$ cat config.mk
export PLATFORM = asap7
export DESIGN_NAME = capp_controller
export DESIGN_NICKNAME = d
export VERILOG_FILES = /design/src/rtl/capp_controller.sv
export SDC_FILE = /design/constraint.sdc
export NUM_CORES = 1
export LEC_CHECK = 0
export BUFFER_PORTS_ARGS = -buffer_cell BUFx2_ASAP7_75t_R
export CAP_MARGIN = 20
export CORE_ASPECT_RATIO = 1.4
export CORE_MARGIN = 2
export CORE_UTILIZATION = 57
export CORNER = BC
export DETAILED_ROUTE_END_ITERATION = 16
export GPL_TIMING_DRIVEN = 0
export PLACE_DENSITY = 0.79
export SLEW_MARGIN = 10
export SYNTH_ARGS = -nofsm -noshare
export SYNTH_HDL_FRONTEND = slang
export SYNTH_SLANG_ARGS = --single-unit
$ cat constraint.sdc
# times in ps, capacitances in fF
create_clock -name clk -period 1030 [get_ports clk]
set_input_delay 103 -clock clk [delete_from_list [all_inputs] [get_ports clk]]
set_output_delay 103 -clock clk [all_outputs]
set_load 1 [all_outputs]
$ cat src/rtl/capp_controller.sv
// Command-side controller for the CAPP cell array: drives dual-rail search/write lines,
// owns the tag (responder) register and resolves multiple responders to the lowest index.
module capp_controller #(
   parameter int WORDS  = 100,
   parameter int WIDTH  = 32,
   parameter int SETTLE = 1
) (
   input  logic                         clk,
   input  logic                         rst_n,
   input  logic                         cmd_valid,
   output logic                         cmd_ready,
   input  logic [1:0]                   cmd_op,
   input  logic [WIDTH-1:0]             cmd_data,
   input  logic [WIDTH-1:0]             cmd_mask,
   output logic                         rsp_valid,
   output logic                         rsp_hit,
   output logic [$clog2(WORDS)-1:0]     rsp_index,
   output logic [$clog2(WORDS+1)-1:0]   rsp_count,
   output logic [WIDTH-1:0]             rsp_data,
   output logic [2*WIDTH-1:0]           mismatch_lines,
   output logic [2*WIDTH-1:0]           write_lines,
   output logic [WORDS-1:0]             word_sel,
   input  logic [WORDS-1:0]             match_lines,
   input  logic [WIDTH-1:0]             read_lines
);

   localparam int IW = $clog2(WORDS);
   localparam int CW = $clog2(WORDS+1);
   localparam int SW = (SETTLE > 1) ? $clog2(SETTLE) : 1;
   localparam logic [SW-1:0] LAST = SW'(SETTLE - 1);

   typedef enum logic [1:0] {ST_IDLE, ST_DRIVE, ST_RESP} state_e;
   typedef enum logic [1:0] {OP_SEARCH = 2'b00, OP_WRITE = 2'b01, OP_READ = 2'b10, OP_NEXT = 2'b11} op_e;

   state_e               state_q, state_d;
   op_e                  op_q, op_d;
   logic [SW-1:0]        cnt_q, cnt_d;
   logic [WORDS-1:0]     tag_q, tag_d;
   logic [2*WIDTH-1:0]   mism_q, mism_d, wr_q, wr_d;
   logic [WORDS-1:0]     sel_q, sel_d;
   logic                 rsp_load;
   logic                 rsp_hit_q, rsp_hit_d;
   logic [IW-1:0]        rsp_index_q, rsp_index_d;
   logic [CW-1:0]        rsp_count_q, rsp_count_d;
   logic [WIDTH-1:0]     rsp_data_q, rsp_data_d;

   // Interleave two per-bit rails: even line carries on1, odd line carries on0.
   function automatic logic [2*WIDTH-1:0] rails(input logic [WIDTH-1:0] on1, input logic [WIDTH-1:0] on0);
      logic [2*WIDTH-1:0] r;
      for (int j = 0; j < WIDTH; j++) begin
         r[2*j]   = on1[j];
         r[2*j+1] = on0[j];
      end
      return r;
   endfunction

   function automatic logic [IW-1:0] lowest_idx(input logic [WORDS-1:0] v);
      logic [IW-1:0] idx;
      idx = '0;
      for (int i = WORDS - 1; i >= 0; i--)
         if (v[i]) idx = IW'(i);
      return idx;
   endfunction

   function automatic logic [CW-1:0] popcount(input logic [WORDS-1:0] v);
      logic [CW-1:0] c;
      c = '0;
      for (int i = 0; i < WORDS; i++) c = c + CW'(v[i]);
      return c;
   endfunction

   always_comb begin
      // NOTE: every signal gets a default first so no path through the case infers a latch.
      state_d    = state_q;
      op_d       = op_q;
      cnt_d      = cnt_q;
      tag_d      = tag_q;
      mism_d     = '0;
      wr_d       = '0;
      sel_d      = '0;
      rsp_load   = 1'b0;
      rsp_data_d = rsp_data_q;
      case (state_q)
         ST_IDLE: begin
            if (cmd_valid) begin
               op_d    = op_e'(cmd_op);
               cnt_d   = '0;
               state_d = ST_DRIVE;
               case (op_e'(cmd_op))
                  OP_SEARCH: mism_d = rails(cmd_mask & ~cmd_data, cmd_mask & cmd_data);
                  OP_WRITE: begin
                     wr_d  = rails(cmd_mask & cmd_data, cmd_mask & ~cmd_data);
                     sel_d = tag_q;
                  end
                  OP_READ:  sel_d = tag_q & (~tag_q + WORDS'(1));
                  default: begin
                     tag_d      = tag_q & (tag_q - WORDS'(1));
                     rsp_load   = 1'b1;
                     rsp_data_d = '0;
                     state_d    = ST_RESP;
                  end
               endcase
            end
         end
         ST_DRIVE: begin
            if (cnt_q == LAST) begin
               state_d    = ST_RESP;
               rsp_load   = 1'b1;
               rsp_data_d = '0;
               if (op_q == OP_SEARCH) tag_d = ~match_lines;
               if (op_q == OP_READ && |tag_q) rsp_data_d = read_lines;
            end else begin
               cnt_d  = cnt_q + SW'(1);
               mism_d = mism_q;
               wr_d   = wr_q;
               sel_d  = sel_q;
            end
         end
         ST_RESP: state_d = ST_IDLE;
         default: state_d = ST_IDLE;
      endcase

      // Response fields reflect the tag as it will be after this command completes.
      rsp_hit_d   = rsp_hit_q;
      rsp_index_d = rsp_index_q;
      rsp_count_d = rsp_count_q;
      if (rsp_load) begin
         rsp_hit_d   = |tag_d;
         rsp_index_d = lowest_idx(tag_d);
         rsp_count_d = popcount(tag_d);
      end
   end

   // NOTE: state registers use non-blocking assignments so every flop samples pre-edge values.
   always_ff @(posedge clk or negedge rst_n) begin
      if (!rst_n) begin
         state_q     <= ST_IDLE;
         op_q        <= OP_SEARCH;
         cnt_q       <= '0;
         tag_q       <= '0;
         mism_q      <= '0;
         wr_q        <= '0;
         sel_q       <= '0;
         rsp_hit_q   <= 1'b0;
         rsp_index_q <= '0;
         rsp_count_q <= '0;
         rsp_data_q  <= '0;
      end else begin
         state_q     <= state_d;
         op_q        <= op_d;
         cnt_q       <= cnt_d;
         tag_q       <= tag_d;
         mism_q      <= mism_d;
         wr_q        <= wr_d;
         sel_q       <= sel_d;
         rsp_hit_q   <= rsp_hit_d;
         rsp_index_q <= rsp_index_d;
         rsp_count_q <= rsp_count_d;
         rsp_data_q  <= rsp_data_d;
      end
   end

   assign cmd_ready      = (state_q == ST_IDLE);
   assign rsp_valid      = (state_q == ST_RESP);
   assign rsp_hit        = rsp_hit_q;
   assign rsp_index      = rsp_index_q;
   assign rsp_count      = rsp_count_q;
   assign rsp_data       = rsp_data_q;
   assign mismatch_lines = mism_q;
   assign write_lines    = wr_q;
   assign word_sel       = sel_q;

endmodule

==> run metrics, run 1 <==
FMAX 1000 MHz; crit path time final 998 ps; Slew Limit Fails 0; CTS tree built; Clk Tree Root Cell BUFx8; via/cell ratio 7.49; number of synthesized register bits 379; worst skew pair latency 72 ps; fraction of layout cells with a size suffix above 1 31.9%; GR Overflow Total 0; hold crit path type input pin to flop; Worst R2R Setup Slack 32 ps; register area share after synthesis 45.7%; Core Rows 102; area added between synthesis and finish 21.6%; Post-synth top flop DFFASRHQNx1; H-tree levels 1; FFs w/ async S/R, synth 100%; Total Nets Final 3,545; Final period util 96.9%; Hold Fails Final Rpt 0; status finished clean; total die area 758 µm²; Max Cap Viol 0; Yosys cell types 43; die span in y 31.8 µm; Synth Instances 2,360; Mapped Area 314 µm²; Worst Path Required 1090 ps; vias in the first global route 23,000; Synth area leader DFFASRHQNx1; type of origin of the critical path flop; die width 23.8 µm; I/O Buffers 476; synth cell count leaders INVx1 (630), DFFASRHQNx1 (379), AND3x1 (266); Post-DP HPWL 8400 µm; CTS buffer count 19; GP Congestion 0.652; clock-pin slew on the worst setup and hold paths 19 ps; Initial DRT Pass Iterations 4; largest net degree at the start of global routing 114; Non-Filler Instances 3,470; most common cell in the netlist INVx1; Core ar. 544 µm²; crit-path max FO 6; routed wl M4 1840 µm; # IOs 478; number of synthesis warnings 1; hold buffers post-CTS 0; clk sink count 379; antenna-violating nets left 0; element type at the critical path end flop; Worst slew margin 25.3%; Setup CP Type flop to flop; largest stage delay on the critical path 65 ps; DRT M2 WL 2690 µm; total global-route track usage 15.1%; initial DRC count 791; top area cells in the synthesized netlist DFFASRHQNx1 (46%), INVx1 (8.8%), AND3x1 (7.4%), FAx1 (5.8%), AND2x2 (3.6%); RSZ-0062 raised after global routing no; initial cell density of the core 57.8%; WL M3 4720 µm; WL per Instance 2.87 µm; worst-case clock buffer depth 3; Avg Cell Area, Syn 0.133 µm²; total length of routed wires 9950 µm; Residual DRC 0; endpoints failing setup 0; Slowest cell on crit path FAx1; DP Cell Count 3,421; clk_skew 8.75 ps; slew at the pin with the worst max-slew slack 239 ps; vias 26,000; Synth top area share 45.7%; first-pass GRT wire length 14,100 µm; crit path DAT 1058 ps; CP dominant cell by count FAx1; # diodes 0
## kinds of logic after synthesis
group | after synthesis | synth area share [%]
xor gates and xnor gates | 16 | 0.816
buffers and inverters | 759 | 11.9
other | 1 | 0.0139
AOI/OAI and AO/OA | 425 | 15.1
DFF | 379 | 45.7
and+or+nand+nor | 689 | 20.5
adders and majority gates | 91 | 5.89
## layer usage
metal / GRT usage [%] / part of all wire (%) / up-vias
M1: - / - / 8862
M2: 31.5 / 27 / 13800
M3: 30.9 / 47 / 2879
M4: 6.06 / 18 / 452
M5: 5.66 / 6.8 / 10
M6: 0.00812 / 0.050 / 6
M7: 0.213 / 0.17 / -
## sequential cells by signal, indices dropped and copies added, names as in the netlist
register        cells
tag_q             100
word_sel          100
mismatch_lines     64
write_lines        64
rsp_data           32
rsp_count           7
rsp_index           7
op_q                2
state_q             2
rsp_hit             1
## through the flow
stage                     setup TNS (ps)  cell area, µm²  setup WS, ps  hold slack [ps]  util, %
after CTS                              0             380          2.46             35.4     69.9
after floorplan                        0             331          82.7             37.3        -
after global routing                   0             382          2.34             34.8     70.3
final                                  0             382          31.9             38.3     70.3
after global placement             -38.9             372         -34.0             38.8     68.3
after detailed placement           -51.0             373         -39.7             38.6     68.5
## repair_timing
item                                    in CTS  in global routing
setup buffers                                0                 20
pin swaps                                    7                 17
resized for setup                            6                 13
endpoints found under the setup margin       3                  3
## final timing paths
kind                                          start                           end  cells past startpoint
hold reg to reg            rsp_index[4]$_DFFE_PN0P_      rsp_index[4]$_DFFE_PN0P_                      1
max in group asynchronous                     rst_n           tag_q[11]$_DFF_PN0_                      3
min in group asynchronous                     rst_n  mismatch_lines[48]$_DFF_PN0_                      1
setup / recovery                tag_q[38]$_DFF_PN0_      rsp_count[5]$_DFFE_PN0P_                     33
setup reg to reg                tag_q[38]$_DFF_PN0_      rsp_count[5]$_DFFE_PN0P_                     33
hold / removal                       match_lines[3]            tag_q[3]$_DFF_PN0_                      2
## layout make-up
type	instances	area, µm²
tie cells	379	16.6
repair buffers	499	37.7
flip-flops and latches	379	144
clock inverters	9	1.28
multi-input cells	1221	133
fillers	2975	162
plain buffers	117	9.33
well taps	204	5.95
clock buffers	24	6.39
inverters	638	28.1
## critical path: cells and delay by family (launching register included)
kind,cells,cell delay (ps)
buf+inv,10,143
fa+ha+maj,14,539
compound gates,3,58
flops,1,54
simple gates,6,183
## cell usage in the layout (no fill, tap or decap), types with 4 or more instances in the layout
cell	instances
AND2x2	131
AND3x1	264
AND4x1	94
AND4x2	10
AND5x1	40
AO21x1	118
AO221x1	23
AO22x1	35
AO32x1	5
AOI21x1	6
BUFx16f	18
BUFx2	573
BUFx3	31
BUFx6f	9
BUFx8	6
DFFASRHQNx1	379
FAx1	90
INVx1	628
INVx2	7
INVx3	4
NAND2x1	68
NAND3x1	9
NOR2x1	23
OA211x2	63
OA21x2	105
OA22x2	33
OAI21x1	16
OAI22x1	15
OR2x2	11
OR3x1	17
OR4x1	10
OR5x1	4
TIEHIx1	379
XNOR2x2	13
Power of run 1 is left out: the tool's default activity adds up to more than one toggle a clock period on the data nets, which glitch-free logic cannot reach.
==> inputs of run 2 (changes only) <==
- CELL_PAD_IN_SITES_DETAIL_PLACEMENT: not set -> 1
- CELL_PAD_IN_SITES_GLOBAL_PLACEMENT: not set -> 1
- CORE_UTILIZATION: 57 -> 45
==> run metrics, run 2 (synthesized netlist as in run 1, its figures left out) <==
I/O Buffers 476 (unchanged); type of origin of the critical path flop; crit path time final 985 ps (-12.7 ps); hold buffers post-CTS 0 (unchanged); crit path DAT 1043 ps (-15 ps); die width 26.3 µm (+10%); total length of routed wires 11,000 µm (+11%); most frequent cells in the layout INVx1 (627), BUFx2 (569), DFFASRHQNx1 (379), TIEHIx1 (379), AND3x1 (263); Worst slew margin 28.9% (+3.7 points); most common cell after layout, fill and taps aside INVx1; Slew Limit Fails 0 (unchanged); vias in the first global route 23,700 (+3.1%); Worst Path Required 1088 ps (-3 ps); GR Overflow Total 0 (unchanged); hold crit path type input pin to asynchronous set/reset pin; via/cell ratio 7.34 (-2.0%); CP dominant cell by count FAx1; worst-case clock buffer depth 3 (unchanged); Setup CP Type flop to flop; FMAX 1010 MHz (+1.3%); Core ar. 691 µm² (+27%); crit-path max FO 6 (unchanged); CP delay by family, top adder cells; worst skew pair latency 72 ps (about the same); clk_skew 9.42 ps (+0.676 ps); antenna-violating nets left 0 (unchanged); WHS 32.5 ps (-5.77 ps); Initial DRT Pass Iterations 7 (+3); status finished clean; # diodes 0 (unchanged); largest net degree at the start of global routing 89 (-22%); endpoints failing setup 0 (unchanged); CTS buffer count 19 (unchanged); CTS tree built; WL per Instance 3.11 µm (+8.7%); fraction of layout cells with a size suffix above 1 32.9% (+1.0 points); initial cell density of the core 45.5% (-12 points); total die area 929 µm² (+23%); Final period util 95.7% (-1.2 points); initial DRC count 644 (-19%); clk sink count 379 (unchanged); die span in y 35.3 µm (+11%); Core Rows 115 (+13%); vias 25,900 (-0.26%); slew at the pin with the worst max-slew slack 227 ps (-11.7 ps); crit path buf inv count 9 (-1); total global-route track usage 13.7% (-1.4 points); Hold Fails Final Rpt 0 (unchanged); Slowest cell on crit path FAx1; # IOs 478 (unchanged); area added between synthesis and finish 23.2%; Max Cap Viol 0 (unchanged); Total Nets Final 3,583 (+1.1%); element type at the critical path end flop; largest stage delay on the critical path 62 ps (-4 ps); Clk Tree Root Cell BUFx8; Post-DP HPWL 9390 µm (+12%); clock-pin slew on the worst setup and hold paths 17 ps (-2 ps); Residual DRC 0 (unchanged); H-tree levels 1 (unchanged); GP Congestion 0.654 (+0.34%); first-pass GRT wire length 15,500 µm (+9.9%)
==> run 2: changes by cell type in the layout (fill, tap and decap cells not counted), moves of 3 or more <==
cell and delta:
BUFx3 +38, BUFx2 -4, AND5x1 -3, AND5x2 +3
==> run 2: metrics by stage <==
step | TNS, ps | std cells | utilization [%] | instance area, µm² | setup slack [ps]
2_1_floorplan | 0 | 2738 | - | 331 | 82.7
3_3_place_gp | -88.4 | 3444 | 53.9 | 372 | -50.5
3_5_place_dp | -85.9 | 3448 | 54.1 | 374 | -49.9
4_1_cts | 0 | 3477 | 55.1 | 381 | 2.37
5_1_grt | -1.62 | 3533 | 56.1 | 387 | -1.62
6_report | 0 | 3533 | 56.1 | 387 | 44.6
==> run 2: area by class of cell <==
| cell class | instances | area, µm² |
|---|---|---|
| clock buffer | 25 | 6.56 |
| clock inverter | 7 | 0.787 |
| timing repair buffer | 538 | 41.3 |
| tap | 230 | 6.71 |
| sequential | 379 | 144 |
| fill | 5216 | 304 |
| inverter | 638 | 28.1 |
| multi-input combinational | 1221 | 134 |
| buffer | 116 | 9.39 |
| tie | 379 | 16.6 |
==> run 2: worst paths after layout <==
path | from | end | slack, ps | depth (start not counted)
min | rst_n | write_lines[44]$_DFF_PN0_ | 33 | 1
max reg2reg | tag_q[15]$_DFF_PN0_ | rsp_count[5]$_DFFE_PN0P_ | 45 | 32
min in group clk | match_lines[75] | tag_q[75]$_DFF_PN0_ | 39 | 2
min reg2reg | rsp_index[4]$_DFFE_PN0P_ | rsp_index[4]$_DFFE_PN0P_ | 40 | 1
max in group asynchronous | rst_n | tag_q[2]$_DFF_PN0_ | 766 | 4
max | tag_q[15]$_DFF_PN0_ | rsp_count[5]$_DFFE_PN0P_ | 45 | 32
==> run 2: per-layer routing <==
metal / share of wire, % / global-route usage, % / vias up / wire [µm]
M2: 30 / 28.0 / 14300 / 3310
M4: 16 / 5.84 / 370 / 1730
M1: - / - / 8938 / -
M6: 0.027 / 0 / 2 / 3
M3: 48 / 28.5 / 2333 / 5270
M5: 6.4 / 4.71 / 6 / 699
M7: 0 / 0.180 / - / 0
==> run 2: worst register-to-register path: cells and delay by family, from the launching register on <==
| family | cells | stage delay [ps] |
|---|---|---|
| AO/OA/AOI/OAI | 3 | 57 |
| adder cells (fa/ha/maj) | 14 | 535 |
| buffers and inverters | 9 | 132 |
| flip-flops | 1 | 57 |
| AND/OR/NAND/NOR | 6 | 191 |
==> run 2: timing repair <==
action / in CTS / in global routing
setup buffers: 0 / 58
setup endpoints to repair: 3 / 3
gates resized for setup: 7 / 27
pin swaps: 5 / 29
Power of run 2 is left out for the same reason.
==> inputs of run 3 (changes only) <==
- CORE_MARGIN: 2 -> not set
- GPL_TIMING_DRIVEN: 0 -> not set
- SKIP_CTS_REPAIR_TIMING: not set -> 1
==> run metrics, run 3 (synthesized netlist as in run 1, its figures left out) <==
largest net degree at the start of global routing 91 (+2.2%); via/cell ratio 7.46 (+1.6%); GR Overflow Total 0 (unchanged); worst skew pair latency 73 ps (about the same); Area after DPL 369 µm² (-1.4%); antenna-violating nets left 0 (unchanged); Total Nets Final 3,467 (-3.2%); Setup TNS 0 ps (unchanged); clk_skew 9.17 ps (-0.252 ps); worst r2r path cells 35 (+9.4%); clk sink count 379 (unchanged); total die area 810 µm² (-13%); FF-to-FF End rsp_count[5]$_DFFE_PN0P_; status finished clean; fraction of layout cells with a size suffix above 1 30.0% (-2.9 points); CP delay by family, top adder cells; largest stage delay on the critical path 57 ps (-5 ps); crit path DAT 1035 ps (-8 ps); WL per Instance 2.99 µm (-3.9%); Post-DP HPWL 8550 µm (-8.9%); total length of routed wires 10,200 µm (-7.0%); Clk Tree Root Cell BUFx8; Initial DRT Pass Iterations 4 (-3); area added between synthesis and finish 19.9%; Core ar. 692 µm² (+0.24%); FMAX 1020 MHz (+0.83%); Hold Fails Final Rpt 0 (unchanged); H-tree levels 1 (unchanged); Reg2Reg Launch Point tag_q[19]$_DFF_PN0_; Final period util 94.9% (-0.79 points); initial DRC count 760 (+18%); initial cell density of the core 45.4% (-0.11 points); # IOs 478 (unchanged); CTS tree built; Core Rows 115 (unchanged); Worst Path Required 1087 ps (about the same); vias in the first global route 23,700 (+0.021%); die width 24.3 µm (-7.6%); worst-case clock buffer depth 3 (unchanged); RSZ-0062 raised after global routing no; first-pass GRT wire length 14,700 µm (-5.0%); post-route cell area 377 µm² (-2.7%); # diodes 0 (unchanged); crit-path max FO 14 (+8); Worst R2R Setup Slack 53 ps (+8 ps); element type at the critical path end flop; Max Cap Viol 0 (unchanged); most frequent cells in the layout INVx1 (630), BUFx2 (478), DFFASRHQNx1 (379), TIEHIx1 (379), AND3x1 (266); clock-pin slew on the worst setup and hold paths 17 ps (about the same); Multi-input gate area 133 µm² (-0.75%); Slew Limit Fails 0 (unchanged); CTS buffer count 20 (+1); die span in y 33.3 µm (-5.7%); crit path time final 977 ps (-8.11 ps); Slowest cell on crit path DFFASRHQNx1; slew at the pin with the worst max-slew slack 194 ps (-33.7 ps); register area 144 µm² (unchanged); I/O Buffers 477 (+0.21%); vias 25,500 (-1.6%); Setup CP Type flop to flop; GP Congestion 0.630 (-3.7%); total global-route track usage 14.8% (+1.1 points); type of origin of the critical path flop; Worst slew margin 39.5% (+11 points); CP dominant cell by count FAx1; Residual DRC 0 (unchanged); Fillers 5,150 (-1.3%); crit path buf inv count 11 (+2); most common cell after layout, fill and taps aside INVx1; endpoints failing setup 0 (unchanged); hold crit path type input pin to asynchronous set/reset pin
run 3: worst max-delay path by stage:
stage,from,to,slack [ps],cells past startpoint
2_1_floorplan,state_q[1]$_DFFE_PN0P_,rsp_count[5]$_DFFE_PN0P_,83,37
4_1_cts,tag_q[19]$_DFF_PN0_,rsp_count[5]$_DFFE_PN0P_,54,35
6_report,tag_q[19]$_DFF_PN0_,rsp_count[5]$_DFFE_PN0P_,53,35
5_1_grt,tag_q[19]$_DFF_PN0_,rsp_count[5]$_DFFE_PN0P_,14,35
3_5_place_dp,cmd_op[1],rsp_count[5]$_DFFE_PN0P_,35,35
3_3_place_gp,cmd_op[1],rsp_count[5]$_DFFE_PN0P_,50,35
run 3: final cells by class:
class | count | area share (%)
Clock buffer | 27 | 1.94
Tap cell | 230 | 1.78
Timing Repair Buffer | 537 | 10.7
Sequential cell | 379 | 38.1
Tie cell | 379 | 4.40
Clock inverter | 9 | 0.271
Inverter | 638 | 7.45
Multi-Input combinational cell | 1221 | 35.3
run 3: worst register-to-register path: cells and delay by family (launching register included):
family / cells / stage delay [ps]
AOI/OAI and AO/OA: 4 / 78
adders and majority gates: 14 / 476
buffers and inverters: 11 / 165
DFF: 1 / 57
and+or+nand+nor: 6 / 188
run 3: routing by layer:
metal | wire, µm | share of wire (%) | vias to the layer above | GRT usage, %
M6 | 8 | 0.078 | 0 | 0
M2 | 3170 | 31 | 14200 | 31.9
M5 | 604 | 5.9 | 6 | 5.33
M4 | 1550 | 15 | 337 | 5.29
M7 | 0 | 0 | - | 0
M3 | 4910 | 48 | 2279 | 30.3
M1 | - | - | 8708 | -
run 3: metrics by stage:
stage	hold WS, ps	setup WS (ps)	utilization, %	cells
6_report	33.2	52.7	54.4	3420
5_1_grt	30.6	14.0	54.4	3420
4_1_cts	31.3	54.2	54.4	3420
3_5_place_dp	39.9	35.5	53.2	3384
3_3_place_gp	39.0	49.8	53.2	3383
2_1_floorplan	37.3	82.7	-	2738
Power of run 3 is left out for the same reason.
